**src/rtl/led_seq_decoder.sv**
```systemverilog
// led_seq_decoder: decodes a select or an internal sequencer index onto active-low LEDs.
// Latency: led is registered, one clock after inputs/state; backpressure: none (free-running display).
// Optional blink gating is compiled in with the LED_BLINK_EN macro (adds the blink input).
//
// Ports:
//   clk     - clock, all state updates on the rising edge
//   rst     - synchronous active-high reset
//   enable  - block is active when enable == EN_CODE, otherwise all LEDs off
//   switch  - select index for DECODE (00) and THERMO (11)
//   mode    - 00 DECODE, 01 SCAN, 10 BOUNCE, 11 THERMO
//   led     - active-low LED drive, 2**SEL_W bits
//   blink   - (LED_BLINK_EN only) forces LEDs off during the second half of each blink period
module led_seq_decoder #(
  parameter int         SEL_W     = 3,
  parameter logic [2:0] EN_CODE   = 3'd4,
  parameter int         DIV       = 4,
  parameter int         BLINK_DIV = 8
) (
  input  logic                  clk,
  input  logic                  rst,
  input  logic [2:0]            enable,
  input  logic [SEL_W-1:0]      switch,
  input  logic [1:0]            mode,
  output logic [2**SEL_W-1:0]   led
`ifdef LED_BLINK_EN
  ,
  input  logic                  blink
`endif
);

  localparam int N_LED = 2**SEL_W;
  localparam int PW    = (DIV > 1) ? $clog2(DIV) : 1;

  localparam logic [1:0] MODE_DECODE = 2'b00;
  localparam logic [1:0] MODE_SCAN   = 2'b01;
  localparam logic [1:0] MODE_BOUNCE = 2'b10;
  localparam logic [1:0] MODE_THERMO = 2'b11;

  localparam logic [N_LED-1:0] ONE  = N_LED'(1);
  localparam logic [N_LED-1:0] ONES = '1;

  // Reject illegal parameterisations at elaboration time.
  if (SEL_W < 1 || SEL_W > 5) begin : g_bad_sel_w
    $error("led_seq_decoder: SEL_W must be 1..5");
  end
  if (DIV < 1) begin : g_bad_div
    $error("led_seq_decoder: DIV must be >= 1");
  end
  if (BLINK_DIV < 1) begin : g_bad_blink_div
    $error("led_seq_decoder: BLINK_DIV must be >= 1");
  end

  typedef enum logic {DIR_UP = 1'b0, DIR_DOWN = 1'b1} dir_t;

  logic [SEL_W-1:0] idx_q, idx_d;
  logic [PW-1:0]    pre_q, pre_d;
  dir_t             dir_q, dir_d;
  logic [1:0]       mode_q;
  logic [N_LED-1:0] led_q, led_d;

  logic             en;
  logic             entry;
  logic             step;
  logic [N_LED-1:0] therm;

  assign en    = (enable == EN_CODE);
  assign entry = (mode != mode_q);
  assign step  = (pre_q == PW'(DIV - 1));

  // Thermometer of switch+1 ones: shifting all-ones right by (N_LED-1-switch),
  // and N_LED-1-switch is simply ~switch at SEL_W bits. Avoids a carry bit.
  assign therm = ONES >> (~switch);

`ifdef LED_BLINK_EN
  localparam int BW = $clog2(2 * BLINK_DIV);
  logic [BW-1:0] bc_q;

  // Free-running blink phase counter, independent of en and mode.
  always_ff @(posedge clk) begin
    if (rst) begin
      bc_q <= '0;
    end else if (bc_q == BW'(2 * BLINK_DIV - 1)) begin
      bc_q <= '0;
    end else begin
      bc_q <= bc_q + BW'(1);
    end
  end
`endif

  always_comb begin
    idx_d = idx_q;
    pre_d = pre_q;
    dir_d = dir_q;
    led_d = ONES;

    if (en) begin
      if (entry) begin
        // New mode always starts its sequence from LED0, going up.
        idx_d = '0;
        pre_d = '0;
        dir_d = DIR_UP;
      end else if (mode == MODE_SCAN || mode == MODE_BOUNCE) begin
        pre_d = step ? '0 : pre_q + PW'(1);
        if (step) begin
          if (mode == MODE_SCAN) begin
            idx_d = idx_q + SEL_W'(1);  // natural wrap at N_LED
          end else if (dir_q == DIR_UP) begin
            // Turn around at the top end without repeating the end LED.
            if (idx_q == SEL_W'(N_LED - 1)) begin
              dir_d = DIR_DOWN;
              idx_d = SEL_W'(N_LED - 2);
            end else begin
              idx_d = idx_q + SEL_W'(1);
            end
          end else begin
            if (idx_q == '0) begin
              dir_d = DIR_UP;
              idx_d = SEL_W'(1);
            end else begin
              idx_d = idx_q - SEL_W'(1);
            end
          end
        end
      end

      case (mode)
        MODE_DECODE: led_d = ~(ONE << switch);
        MODE_THERMO: led_d = ~therm;
        default:     led_d = ~(ONE << idx_d);  // sequenced modes show the new index
      endcase
    end

`ifdef LED_BLINK_EN
    if (blink && bc_q >= BW'(BLINK_DIV)) begin
      led_d = ONES;
    end
`endif
  end

  always_ff @(posedge clk) begin
    if (rst) begin
      led_q  <= ONES;
      idx_q  <= '0;
      pre_q  <= '0;
      dir_q  <= DIR_UP;
      mode_q <= MODE_DECODE;
    end else begin
      led_q  <= led_d;
      idx_q  <= idx_d;
      pre_q  <= pre_d;
      dir_q  <= dir_d;
      mode_q <= mode;
    end
  end

  assign led = led_q;

endmodule

```
**config.mk**
```make
export PLATFORM = asap7
export DESIGN_NAME = led_seq_decoder
export DESIGN_NICKNAME = d
export VERILOG_FILES = /design/src/rtl/led_seq_decoder.sv
export SDC_FILE = /design/constraint.sdc
export NUM_CORES = 1
export LEC_CHECK = 0
export BUFFER_PORTS_ARGS = -buffer_cell BUFx2_ASAP7_75t_R
export CELL_PAD_IN_SITES_DETAIL_PLACEMENT = 1
export CELL_PAD_IN_SITES_GLOBAL_PLACEMENT = 1
export CORE_MARGIN = 3
export CORE_UTILIZATION = 44
export CORNER = BC
export DETAILED_ROUTE_END_ITERATION = 10
export GPL_ROUTABILITY_DRIVEN = 1
export GPL_TIMING_DRIVEN = 0
export PLACE_DENSITY_LB_ADDON = 0.1
export SKIP_CTS_REPAIR_TIMING = 1
export SYNTH_ARGS = -nofsm -noshare
export SYNTH_HDL_FRONTEND = slang
export SYNTH_SLANG_ARGS = --single-unit
```
**constraint.sdc**
```tcl
# times in ps, capacitances in fF
create_clock -name clk -period 216 [get_ports clk]
set_input_delay 10.8 -clock clk [delete_from_list [all_inputs] [get_ports clk]]
set_output_delay 10.8 -clock clk [all_outputs]
set_load 5 [all_outputs]
```
==> impl_summary.md, run 1 <==
Setup path
The critical path is of the flip-flop to flip-flop type. The largest fanout on the critical path is 6. The critical path startpoint category is a flip-flop.

For this run, the slowest stage of the critical path takes 41 ps. The signal on the critical path passes through BUFx2, OR2x2, OR4x1, AOI21x1, AOI211x1, AO33x2, NAND2x1. The endpoint identified for the worst register-to-register timing path is led[7]. The origin of the critical flop-to-flop path is idx_q[0]. The endpoint class of the critical path is a flip-flop. On the critical path the largest part of the delay comes from compound AO/OA/AOI/OAI gates.

Measured in cells, the most critical reg-to-reg path has a length of 7. The cell with the biggest individual delay on the critical path is AO33x2_ASAP7_75t_R. Together, buffers and inverters on the worst path number 1. The worst path arrival time is 228 ps. Setup slack on the worst reg-to-reg path comes out at 13 ps. The most critical setup path has its startpoint at idx_q[0]. The required time reported for the critical path endpoint is 241 ps.

Synth
The main flop type after synthesis is DFFHQNx1_ASAP7_75t_R. The sequential element share of the synthesized area is 28.9%. Synthesis produced 136 cells. The most common cell in the synthesized netlist is INVx1_ASAP7_75t_R. The area of the mapped netlist is 16.2 sq um. In this run the biggest area consumer among cell types represents 28.9% of the synthesized area. The mean cell area of the mapped netlist is 0.119 sq um. For this run, asynchronously set or reset flops after synthesis account for 0%. The number of synthesized register bits is 16.

Synthesis produced a netlist with a net count of 146. The most area-hungry cell type in the Yosys netlist is DFFHQNx1_ASAP7_75t_R. The number of warnings reported in the yosys synthesis log is 1.

Sorting the synthesized cells by area gives the leading types as DFFHQNx1_ASAP7_75t_R (29%), AO21x1_ASAP7_75t_R (7.0%), AOI21x1_ASAP7_75t_R (6.5%). The count of distinct cell types in the synthesized netlist is 33. Counting instances in the post-synthesis netlist gives the leading cell types as INVx1_ASAP7_75t_R (21), DFFHQNx1_ASAP7_75t_R (16), AO21x1_ASAP7_75t_R (13).

Die
The cell row count is 21. The x dimension of the die is 12.1 um. The die area is 145 sq um. The initial core utilization is 47.6%.

The floorplan step set the die height to 12.1 um. The area of the core is 34.0 sq um. During I/O placement, the number of pins put on the boundary was 18.

Global routing
Global routing used 1.24% of the available M4 tracks. The routing usage on M3 is 5.27%. The via count of the first global-routing pass was 1202.

The M2 layer usage reported by global route is 6.15%. Entering global routing, the biggest net connects 11 pins. The first global-routing pass estimated 547 um of wire. The overall overflow remaining after global route is 0.

The overall routing resource usage is 2.80%. The layer flagged by global routing as most heavily used is M2.

Placement
The placer's final routability congestion estimate is 0.479. The quantity of I/O buffers inserted on ports is 14. Including well taps, the total number of placed cells is 192. The half-perimeter wire length after placement is 278 um.

Pwr
The maximum vdd ir drop is 0.00260 V. The relative contribution of sequential cells to total power is 48.0%. Net switching is 29.6% of the power.

For this design the ratio of total power to cell area is 12500 nW/um^2. The switching power of the nets is 0.0000705 W. The combinational share of power is 23.3%. The clock group share of total power is 28.7%.

The leakage power is 11.7 nW. Internal power comes to 0.000167 W.

Cells and area
The post-route netlist has 37.3% of its cells at a drive strength greater than 1. The count of inserted antenna diode cells is 0. The post-synthesis to final-layout area growth is 17.8%. For this run, the share of the core covered by cells in the final layout is 56.0%. The final standard cell count with taps included and fillers excluded is 200. The final net count is 169.

STA
Clock skew on the completed layout was measured at 2.24 ps. The normalized max-slew margin is 81.5%. Dividing the final minimum period by the clock period gives 93.8%. The summed negative setup slack over all endpoints is 0 ps. After layout, the minimum clock period comes to 203 ps. Setup violations remaining at the end of the flow were counted as 0. The final number of hold-violating endpoints is 0. The final-report max-slew violation count is 0.

The transition at the pin with the smallest max-transition slack is 59.0 ps. Setup repair after global routing left no endpoint under its margin. Based on the critical path, the design can be clocked at up to 4.94 GHz.

Clocking
The clock transition time at the flip-flop clock pins of the worst setup and hold paths is 23 ps. Counting the buffers created by CTS gives 3. The CTS tree is built. The number of clock sinks seen by CTS is 16. The later pin in the worst-skew pair is clocked with a latency of 33 ps. In this run the clock root is driven by a BUFx2_ASAP7_75t_R. Counting along the longest clock path gives a buffer depth of 2. CTS built an H-tree with a depth of 1.

Run status
The flow ran to the end, and the final reports show no timing, DRC or antenna violations.

Min path
The worst hold path begins at mode[1]. The path class of the lowest-slack min-delay path is primary input to flip-flop. The worst hold path was traced through 3 stages. The path with the worst hold slack has its endpoint at mode_q[1].

Detailed routing
After the first detailed-routing iteration, the DRC count stood at 19. The detailed-router iteration count before antenna repair is 3. The via density per instance is 6.03. The remaining routing DRC violations is 0. For this block, the routed nets add up to 339 um of wire. The wire length per cell is 1.70 um. The total number of vias is 1206.

Once detail routing completed, the nets flagged for antenna violations numbered 0.

Job
Across the run, the number of max-cap violations was 0.
[registers in the layout, summed over array words and instances (netlist names)]
signal,flops
led,8
idx_q,3
pre_q,2
dir_q,1
mode_q,2
[kinds of logic after synthesis]
kind of cell              Yosys count  share of synthesized area [%]
AOI/OAI and AO/OA                  42                           29.8
and+or+nand+nor                    42                           25.2
xor gates and xnor gates            6                           6.04
buffers and inverters              30                           10.2
DFF                                16                           28.9
[power groups by stage]
| stage | combinational [W] | sequential, W | clock [W] |
|---|---|---|---|
| after detailed placement | 0.0000538 | 0.000119 | 0 |
| after CTS | 0.0000540 | 0.000114 | 0.0000686 |
| after floorplan | 0.0000443 | 0.000119 | 0 |
| after global placement | 0.0000532 | 0.000119 | 0 |
| after global routing | 0.0000582 | 0.000114 | 0.0000730 |
| final | 0.0000554 | 0.000114 | 0.0000683 |
[cell usage in the layout (no fill, tap or decap)]
master / netlist / final
AND2x4_ASAP7_75t_R: 1 / 1
BUFx2_ASAP7_75t_R: 8 / 29
NOR2x1_ASAP7_75t_R: 2 / 2
OR3x1_ASAP7_75t_R: 6 / 6
AOI22x1_ASAP7_75t_R: 1 / 1
OR3x2_ASAP7_75t_R: 1 / 1
OAI22x1_ASAP7_75t_R: 1 / 1
OA21x2_ASAP7_75t_R: 6 / 6
AO33x2_ASAP7_75t_R: 1 / 1
AND5x1_ASAP7_75t_R: 1 / 1
AO21x2_ASAP7_75t_R: 3 / 3
AO221x1_ASAP7_75t_R: 1 / 1
INVx1_ASAP7_75t_R: 21 / 21
NOR3x1_ASAP7_75t_R: 1 / 1
AOI211x1_ASAP7_75t_R: 3 / 3
AO211x2_ASAP7_75t_R: 1 / 1
OR4x1_ASAP7_75t_R: 7 / 7
AO21x1_ASAP7_75t_R: 13 / 13
NAND2x1_ASAP7_75t_R: 9 / 9
OR5x1_ASAP7_75t_R: 1 / 1
NAND3x1_ASAP7_75t_R: 1 / 1
OAI21x1_ASAP7_75t_R: 1 / 1
AO22x1_ASAP7_75t_R: 1 / 1
XOR2x2_ASAP7_75t_R: 5 / 5
AND4x1_ASAP7_75t_R: 1 / 1
AND2x2_ASAP7_75t_R: 7 / 7
OR2x2_ASAP7_75t_R: 2 / 2
AND3x1_ASAP7_75t_R: 2 / 2
XNOR2x1_ASAP7_75t_R: 1 / 1
OA211x2_ASAP7_75t_R: 1 / 1
BUFx6f_ASAP7_75t_R: 1 / 1
BUFx4f_ASAP7_75t_R: 0 / 1
AOI21x1_ASAP7_75t_R: 9 / 9
DFFHQNx1_ASAP7_75t_R: 16 / 16
[per-stage QoR]
step                total power [W]  area, sq um  setup slack, ps  hold slack (ps)
floorplan                  0.000163         16.2             24.1             5.53
detailed placement         0.000173         18.4             9.17             23.1
global route               0.000245         19.0             5.64             3.87
CTS                        0.000237         18.7             14.3            -14.6
finish                     0.000238         19.0             13.4             5.87
global placement           0.000172         18.4             10.4             22.5
[routing by layer]
layer	routed length, um	part of all wire, %
M2	141	42
M3	156	46
M4	22	6.5
M5	18	5.3
M6	0	0
M7	0	0
[worst max path at each step]
| stage | end | depth (start not counted) |
|---|---|---|
| 2_1_floorplan | led[7] | 7 |
| 3_3_place_gp | led[0] | 7 |
| 3_5_place_dp | led[0] | 7 |
| 4_1_cts | led[7] | 7 |
| 5_1_grt | led[7] | 7 |
| 6_report | led[7] | 7 |
[worst min-delay path, cell delays in order]
cell and delay, ps:
BUFx2_ASAP7_75t_R 11, BUFx6f_ASAP7_75t_R 14, AND2x2_ASAP7_75t_R 15
[area by class of cell]
cell class / count / area, sq um
fillers: 278 / 14.9
multi-input cells: 90 / 9.86
flip-flops and latches: 16 / 4.67
repair buffers: 18 / 1.31
well taps: 42 / 1.22
inverters: 21 / 0.919
plain buffers: 9 / 0.729
clock buffers: 4 / 0.335
Power figures use the tool's default switching activity.
==> inputs of run 2 (changes only) <==
- BUFFER_PORTS_ARGS: -buffer_cell BUFx2_ASAP7_75t_R -> -buffer_cell BUFx4_ASAP7_75t_R
==> run 2 against run 1 <==
- maximum frequency rose by 0.65%
- combinational power rose by 4.0%
- design area rose by 2.5%
- cell count rose by 0.50%
==> impl_summary.md, run 2 (synthesis gave the netlist of run 1 again) <==
Cells and area
Leaving out fill and tap cells, the most frequent cells in the layout are INVx1_ASAP7_75t_R (21), BUFx2_ASAP7_75t_R (16), DFFHQNx1_ASAP7_75t_R (16), BUFx4_ASAP7_75t_R (14), AO21x1_ASAP7_75t_R (13). The count of inserted antenna diode cells is 0. The count of cells in the finished layout, fillers not included, comes to 201. The flip-flop count of the largest register, all copies and words added is 8. The share of post-route cells with drive strength above 1 is 37.7%. The combined area of the multi-input logic cells is 9.86 sq um. The number of filler instances in the final layout is 278. At the end of the flow, the number of nets in the layout was 170.

The post-synthesis to final-layout area growth is 20.7%. The sequential cells in the finished layout cover a total of 4.67 sq um. The library cell used most frequently in the layout, excluding fill and tap cells, is INVx1_ASAP7_75t_R.

Global routing
The via count of the first global-routing pass is 1183. The maximum number of pins on one net before global-route repair is 11. In the global route stage, overall resource usage came out at 2.86%. The first-pass GRT wire length is 561 um. Global routing finished with a remaining overflow of 0.

Detailed routing
The uppermost layer routed is M5. The remaining number of nets flagged by the antenna check after routing is 0. The overall routed net length is 341 um. The remaining routing DRC violations is 0. The detailed router finished its first iteration with 41 violations.

The routed layout has 1188 vias. Summed over all nets, wire length on M4 after detailed routing comes to 23 um. For this block, wires on M2 add up to 146 um. The wire length per cell is 1.70 um. Using the TritonRoute via totals, the vias-per-cell ratio works out to 5.91. The detailed-router iteration count before antenna repair is 2. The M3 wirelength from detailed routing is 157 um.

STA
Measured against its own limit, the worst slew margin works out to 81.5%. Setup violations remaining at the end of the flow were counted as 0. The worst clock skew is 2.66 ps. The transition at the pin with the smallest max-transition slack is 59.1 ps. Setup repair after global routing left no endpoint under its margin. The final number of hold-violating endpoints is 0. The clock period could shrink to 201 ps. Setup total negative slack on the finished layout was measured at 0 ps. The final-report max-slew violation count is 0. Derived from the worst setup path, the maximum achievable clock frequency is 4.97 GHz. The final cycle utilization of the critical path is 93.2%.

Setup path
The endpoint class of the critical path is a flip-flop. The critical path ends at led[4]. In this run the worst setup path begins at idx_q[0]. The number of cells traversed by the worst register-to-register path is 7.

The reg-to-reg setup timing slack is 15 ps. The worst setup path is launched from a flip-flop. The worst register-to-register path begins at idx_q[0]. The largest fanout on the critical path is 9.

The kind of critical path is flip-flop to flip-flop. The worst path arrival time is 227 ps. STA puts the critical path data required time at 242 ps. The endpoint identified for the worst register-to-register timing path is led[4].

Die
The number of ports placed on the die boundary is 18. From bottom edge to top edge, the die measures 12.1 um. Once the floorplan was initialized, standard cells occupied 47.6% of the core.

The region available for standard cell placement spans 34.0 sq um. The x dimension of the die is 12.1 um. In this run the core area contains 21 standard-cell rows.

The die area is 145 sq um.

Pwr
The power per cell area is 12200 nW/um^2. The maximum vdd ir drop is 0.00345 V. The leakage power is 12.7 nW.

Clocking
The worst-case clock buffer depth is 2. CTS built an H-tree with a depth of 1. The number of clock buffers added by TritonCTS is 3. After clock tree synthesis, the clock-pin slew on the worst setup and hold paths is 22 ps. The number of clock sinks seen by CTS is 16. For the worst-skew pair, the clock arrives at the later sink with an insertion delay of 33 ps. The CTS root buffer is BUFx2_ASAP7_75t_R. The CTS tree is built.

Placement
At the end of routability-driven placement, the weighted congestion stood at 0.479. Detailed placement finished with a half-perimeter wire length of 278 um. The count of buffers added on input and output ports is 14. The total instance count after detailed placement is 192.

Min path
The tightest min-delay check is of the primary input to flip-flop type.

Run status
The flow ran to the end, and the final reports show no timing, DRC or antenna violations.

Job
The number of max-cap violations is 0.
-- run 2: changes by cell type in the layout (fill, tap and decap cells not counted) --
cell	delta
BUFx4_ASAP7_75t_R	+14
BUFx2_ASAP7_75t_R	-13
-- run 2: layout make-up --
type,count,area share (%)
Tap cell,42,6.27
Sequential cell,16,23.9
Timing Repair Buffer,19,9.19
Inverter,21,4.71
Clock buffer,4,1.72
Multi-Input combinational cell,90,50.5
Buffer,9,3.73
-- run 2: routing by layer --
layer,vias up,GRT usage [%]
M4,10,1.21
M1,509,-
M5,0,0.905
M7,-,0
M6,0,0
M2,626,6.46
M3,43,5.29
-- run 2: worst min-delay path by stage --
| stage | start | slack (ps) | cells after the start | end |
|---|---|---|---|---|
| floorplan | rst | 6 | 1 | pre_q[0] |
| global placement | rst | 25 | 2 | pre_q[1] |
| detailed placement | rst | 25 | 2 | pre_q[0] |
| CTS | rst | -12 | 2 | pre_q[0] |
| global route | mode[1] | 6 | 3 | mode_q[1] |
| finish | mode[1] | 6 | 3 | mode_q[1] |
-- run 2: power breakdown --
part | internal [W] | total [W] | switching (W)
Clock | 0.0000300 | 0.0000673 | 0.0000374
Sequential | 0.000113 | 0.000114 | 0.000000826
Combinational | 0.0000263 | 0.0000576 | 0.0000313
Total | 0.000170 | 0.000239 | 0.0000694
-- run 2: metrics by stage --
stage	hold WS, ps	worst slack, ps	utilization [%]	total power [W]	instance area [sq um]
after floorplan	5.53	24.1	-	0.000163	16.2
after global placement	24.8	8.99	55.4	0.000174	18.8
after detailed placement	25.1	8.95	55.4	0.000174	18.8
after CTS	-12.5	15.1	56.4	0.000239	19.2
after global routing	6.32	4.83	57.4	0.000248	19.5
final	6.04	14.7	57.4	0.000239	19.5
-- run 2: critical path, cell delays in order, from the launching register on --
cell and delay (ps):
DFFHQNx1_ASAP7_75t_R 37, BUFx2_ASAP7_75t_R 22, OR2x2_ASAP7_75t_R 24, AND2x2_ASAP7_75t_R 16
OR3x1_ASAP7_75t_R 21, AOI22x1_ASAP7_75t_R 30, OR5x1_ASAP7_75t_R 27, AO21x2_ASAP7_75t_R 15
==> inputs of run 3 (changes only) <==
- ABC_AREA: not set -> 1
==> run 3 against run 2 <==
- design area grew 2.7%
- clock-buffer cell count stayed put
- via count down 0.76%
- flip-flop and latch count unchanged
- combinational power up 9.9%
- clock skew up 0.070 ps
- critical path depth up 2
- sequential share of layout area shrank 0.63 points
- power grew 3.3%
- maximum frequency up 1.9%
- die area is 1.7% higher
==> impl_summary.md, run 3 <==
Clocking
The number of levels the H-tree was split into is 1. The CTS root buffer is BUFx2_ASAP7_75t_R. The clock passes through at most 2 buffers. The CTS tree is built.

The clock buffer count from CTS is 3. The number of clock sinks seen by CTS is 16. After clock tree synthesis, the clock-pin slew on the worst setup and hold paths is 22 ps.

The clock latency on the worst-skew pair is 33 ps.

Cells and area
The share of post-route cells with drive strength above 1 is 31.8%. The number of filler instances in the final layout is 282. The final net count is 181. After routing the design area is 20.0 sq um.

The flip-flop count of the largest register, all copies and words added is 8. Registers take 4.67 sq um. The repair_antennas step left the layout with diodes totalling 0. The multi-input combinational cells in the finished layout cover a total of 10.4 sq um. From synthesis to final layout, the design area changed by 19.8%. The count of cells in the finished layout, fillers not included, comes to 212. Leaving out fill and tap cells, the most frequent cell in the layout is INVx1_ASAP7_75t_R. In the layout the commonest cells are INVx1_ASAP7_75t_R (32), DFFHQNx1_ASAP7_75t_R (16), NOR2x1_ASAP7_75t_R (15), BUFx4_ASAP7_75t_R (15), NAND2x1_ASAP7_75t_R (13).

Placement
The total instance count after detailed placement is 205. The placer's final routability congestion estimate is 0.488. The cell area after placement is 19.5 sq um. The worst-case setup slack after placement is 21.1 ps.

The quantity of I/O buffers inserted on ports is 15. The half-perimeter wire length after placement is 289 um.

Setup path
The endpoint class of the critical path is a flip-flop. The worst path arrival time is 220 ps. At the worst endpoint, the required time is 238 ps. The critical path startpoint category is a flip-flop. The largest fanout on the critical path is 5. The kind of critical path is flip-flop to flip-flop.

Synth
For this run, the number of Yosys warnings is 1. The number of synthesized register bits is 16. A synthesized cell averages 0.113 sq um. For this run, asynchronously set or reset flops after synthesis account for 0%. After synthesis the cells add up to 16.7 sq um. The synthesized netlist net count is 158. Ranked by total cell area, the synthesized netlist is headed by DFFHQNx1_ASAP7_75t_R (28%), INVx1_ASAP7_75t_R (8.4%), OAI21x1_ASAP7_75t_R (8.4%). The most numerous cell in the Yosys netlist is INVx1_ASAP7_75t_R.

The number of different library cells used by synthesis comes to 23. For this run, the register share of the synthesized area comes to 27.9%. In the synthesized netlist, the number of instances is 148. By count the netlist is led by INVx1_ASAP7_75t_R (32), DFFHQNx1_ASAP7_75t_R (16), NOR2x1_ASAP7_75t_R (15). For this run, the leading register cell type out of synthesis is DFFHQNx1_ASAP7_75t_R. In this run the biggest area consumer among cell types represents 27.9% of the synthesized area. Summed over all instances, the cell type with the most area after synthesis is DFFHQNx1_ASAP7_75t_R.

STA
The final-report max-slew violation count is 0. The final number of hold-violating endpoints was 0. For the final routed database, the setup TNS stands at 0 ps. The normalized max-slew margin is 86.5%. The shortest clock period the worst path allows after layout is 198 ps. Setup repair after global routing left no endpoint under its margin.

The final cycle utilization of the critical path is 91.5%. The final setup violation count is 0. In the post-route analysis, the smallest setup slack over all paths is 18.4 ps.

Across the routed clock network, the largest skew measured is 2.73 ps. Timing would allow up to 5.06 GHz. The transition at the pin with the smallest max-transition slack is 43.2 ps.

Detailed routing
The remaining routing DRC violations is 0. The via density per instance is 5.56. The total number of vias is 1179. The detailed-router iteration count before antenna repair is 2. Wire segments on M3 add up to 151 um in the final route.

After detailed routing, the wire length on M2 is 137 um. The overall routed net length is 336 um. The detail route stage leaves a number of antenna-violating nets equal to 0.

The first-iteration detailed-routing DRC count is 63. Dividing the detail-routed wire length by the instance count gives 1.58 um. The highest layer touched by signal routing is M5. The routed design uses 41 um of M4 wire.

Die
The die is 12.2 um wide. The cell row count is 21. The area of the core is 34.6 sq um.

18 I/O pins were placed. The die area is 148 sq um. In this run the vertical extent of the chip is 12.2 um. The initial core utilization is 48.4%.

Run status
The flow ran to the end, and the final reports show no timing, DRC or antenna violations.

Global routing
The total overflow left after global routing is 0. The via count of the first global-routing pass is 1172. The first-pass GRT wire length is 544 um. Entering global routing, the biggest net connects 10 pins. The overall routing resource usage is 2.82%.

Pwr
The leakage power is 12.7 nW. IR analysis of the VDD net gives a maximum drop of 0.00399 V. The sum of internal, switching and leakage power is 0.000247 W.

For this design the ratio of total power to cell area is 12300 nW/um^2.

Min path
The path class of the lowest-slack min-delay path is primary input to flip-flop.

Job
The number of max-cap violations is 0.
[run 3: cell types whose count changed in the layout (fill, tap and decap cells not counted), sizes merged, moves of 4 or more]
cell and change:
OR3 -7, OR4 -7, OAI21 +11, BUF -8, NAND2 +9, AO21 -5
NOR2 +17, XOR2 -4, AOI21 -5, INV +13
[run 3: path summary, 6_finish.rpt]
kind         depth (start not counted)     start  slack [ps]  endpoint
max                                  9  idx_q[0]          18    led[2]
min                                  3       rst           2  pre_q[1]
max reg2reg                          9  idx_q[0]          18    led[2]
min reg2reg                          1  pre_q[1]          43  pre_q[1]
[run 3: cell type report]
cell class	count	share of cell area, %
buffer	2	0.727
clock buffer	4	1.67
inverter	34	7.78
multi-input combinational	96	51.7
sequential	16	23.3
tap	42	6.11
timing repair buffer	18	8.73
[run 3: kinds of logic (layout without fill, tap and decap cells)]
family,count (synthesis),count (layout),synth area share (%)
xor gates and xnor gates,3,3,2.87
DFF,16,16,27.9
and+or+nand+nor,51,51,31.6
buffers and inverters,36,58,10.2
AOI/OAI and AO/OA,42,42,27.4
[run 3: report_power, final]
group          switching (W)  internal (W)  total [W]
combinational      0.0000381     0.0000252  0.0000633
clock              0.0000366     0.0000299  0.0000665
sequential        0.00000273      0.000114   0.000117
[run 3: per-layer routing]
metal | vias up | global-route usage, %
M5 | 0 | 0.733
M1 | 511 | -
M6 | 0 | 0
M4 | 6 | 2.08
M3 | 37 | 5.01
M2 | 625 | 6.02
M7 | - | 0
[run 3: critical path, cell delays in order, from the launching register on]
cell	delay [ps]
DFFHQNx1_ASAP7_75t_R	54
NOR2x1_ASAP7_75t_R	18
NAND2x1_ASAP7_75t_R	17
INVx1_ASAP7_75t_R	9
NAND2x1_ASAP7_75t_R	10
AOI21x1_ASAP7_75t_R	11
OAI21x1_ASAP7_75t_R	22
NOR2x1_ASAP7_75t_R	14
AND2x2_ASAP7_75t_R	20
OAI21x1_ASAP7_75t_R	9
[run 3: metrics by stage]
stage               utilization (%)  hold slack [ps]
finish                         57.9             2.28
global route                   57.9             2.72
CTS                            57.3            -9.26
detailed placement             56.3             28.9
global placement               56.3             28.0
floorplan                         -             12.9
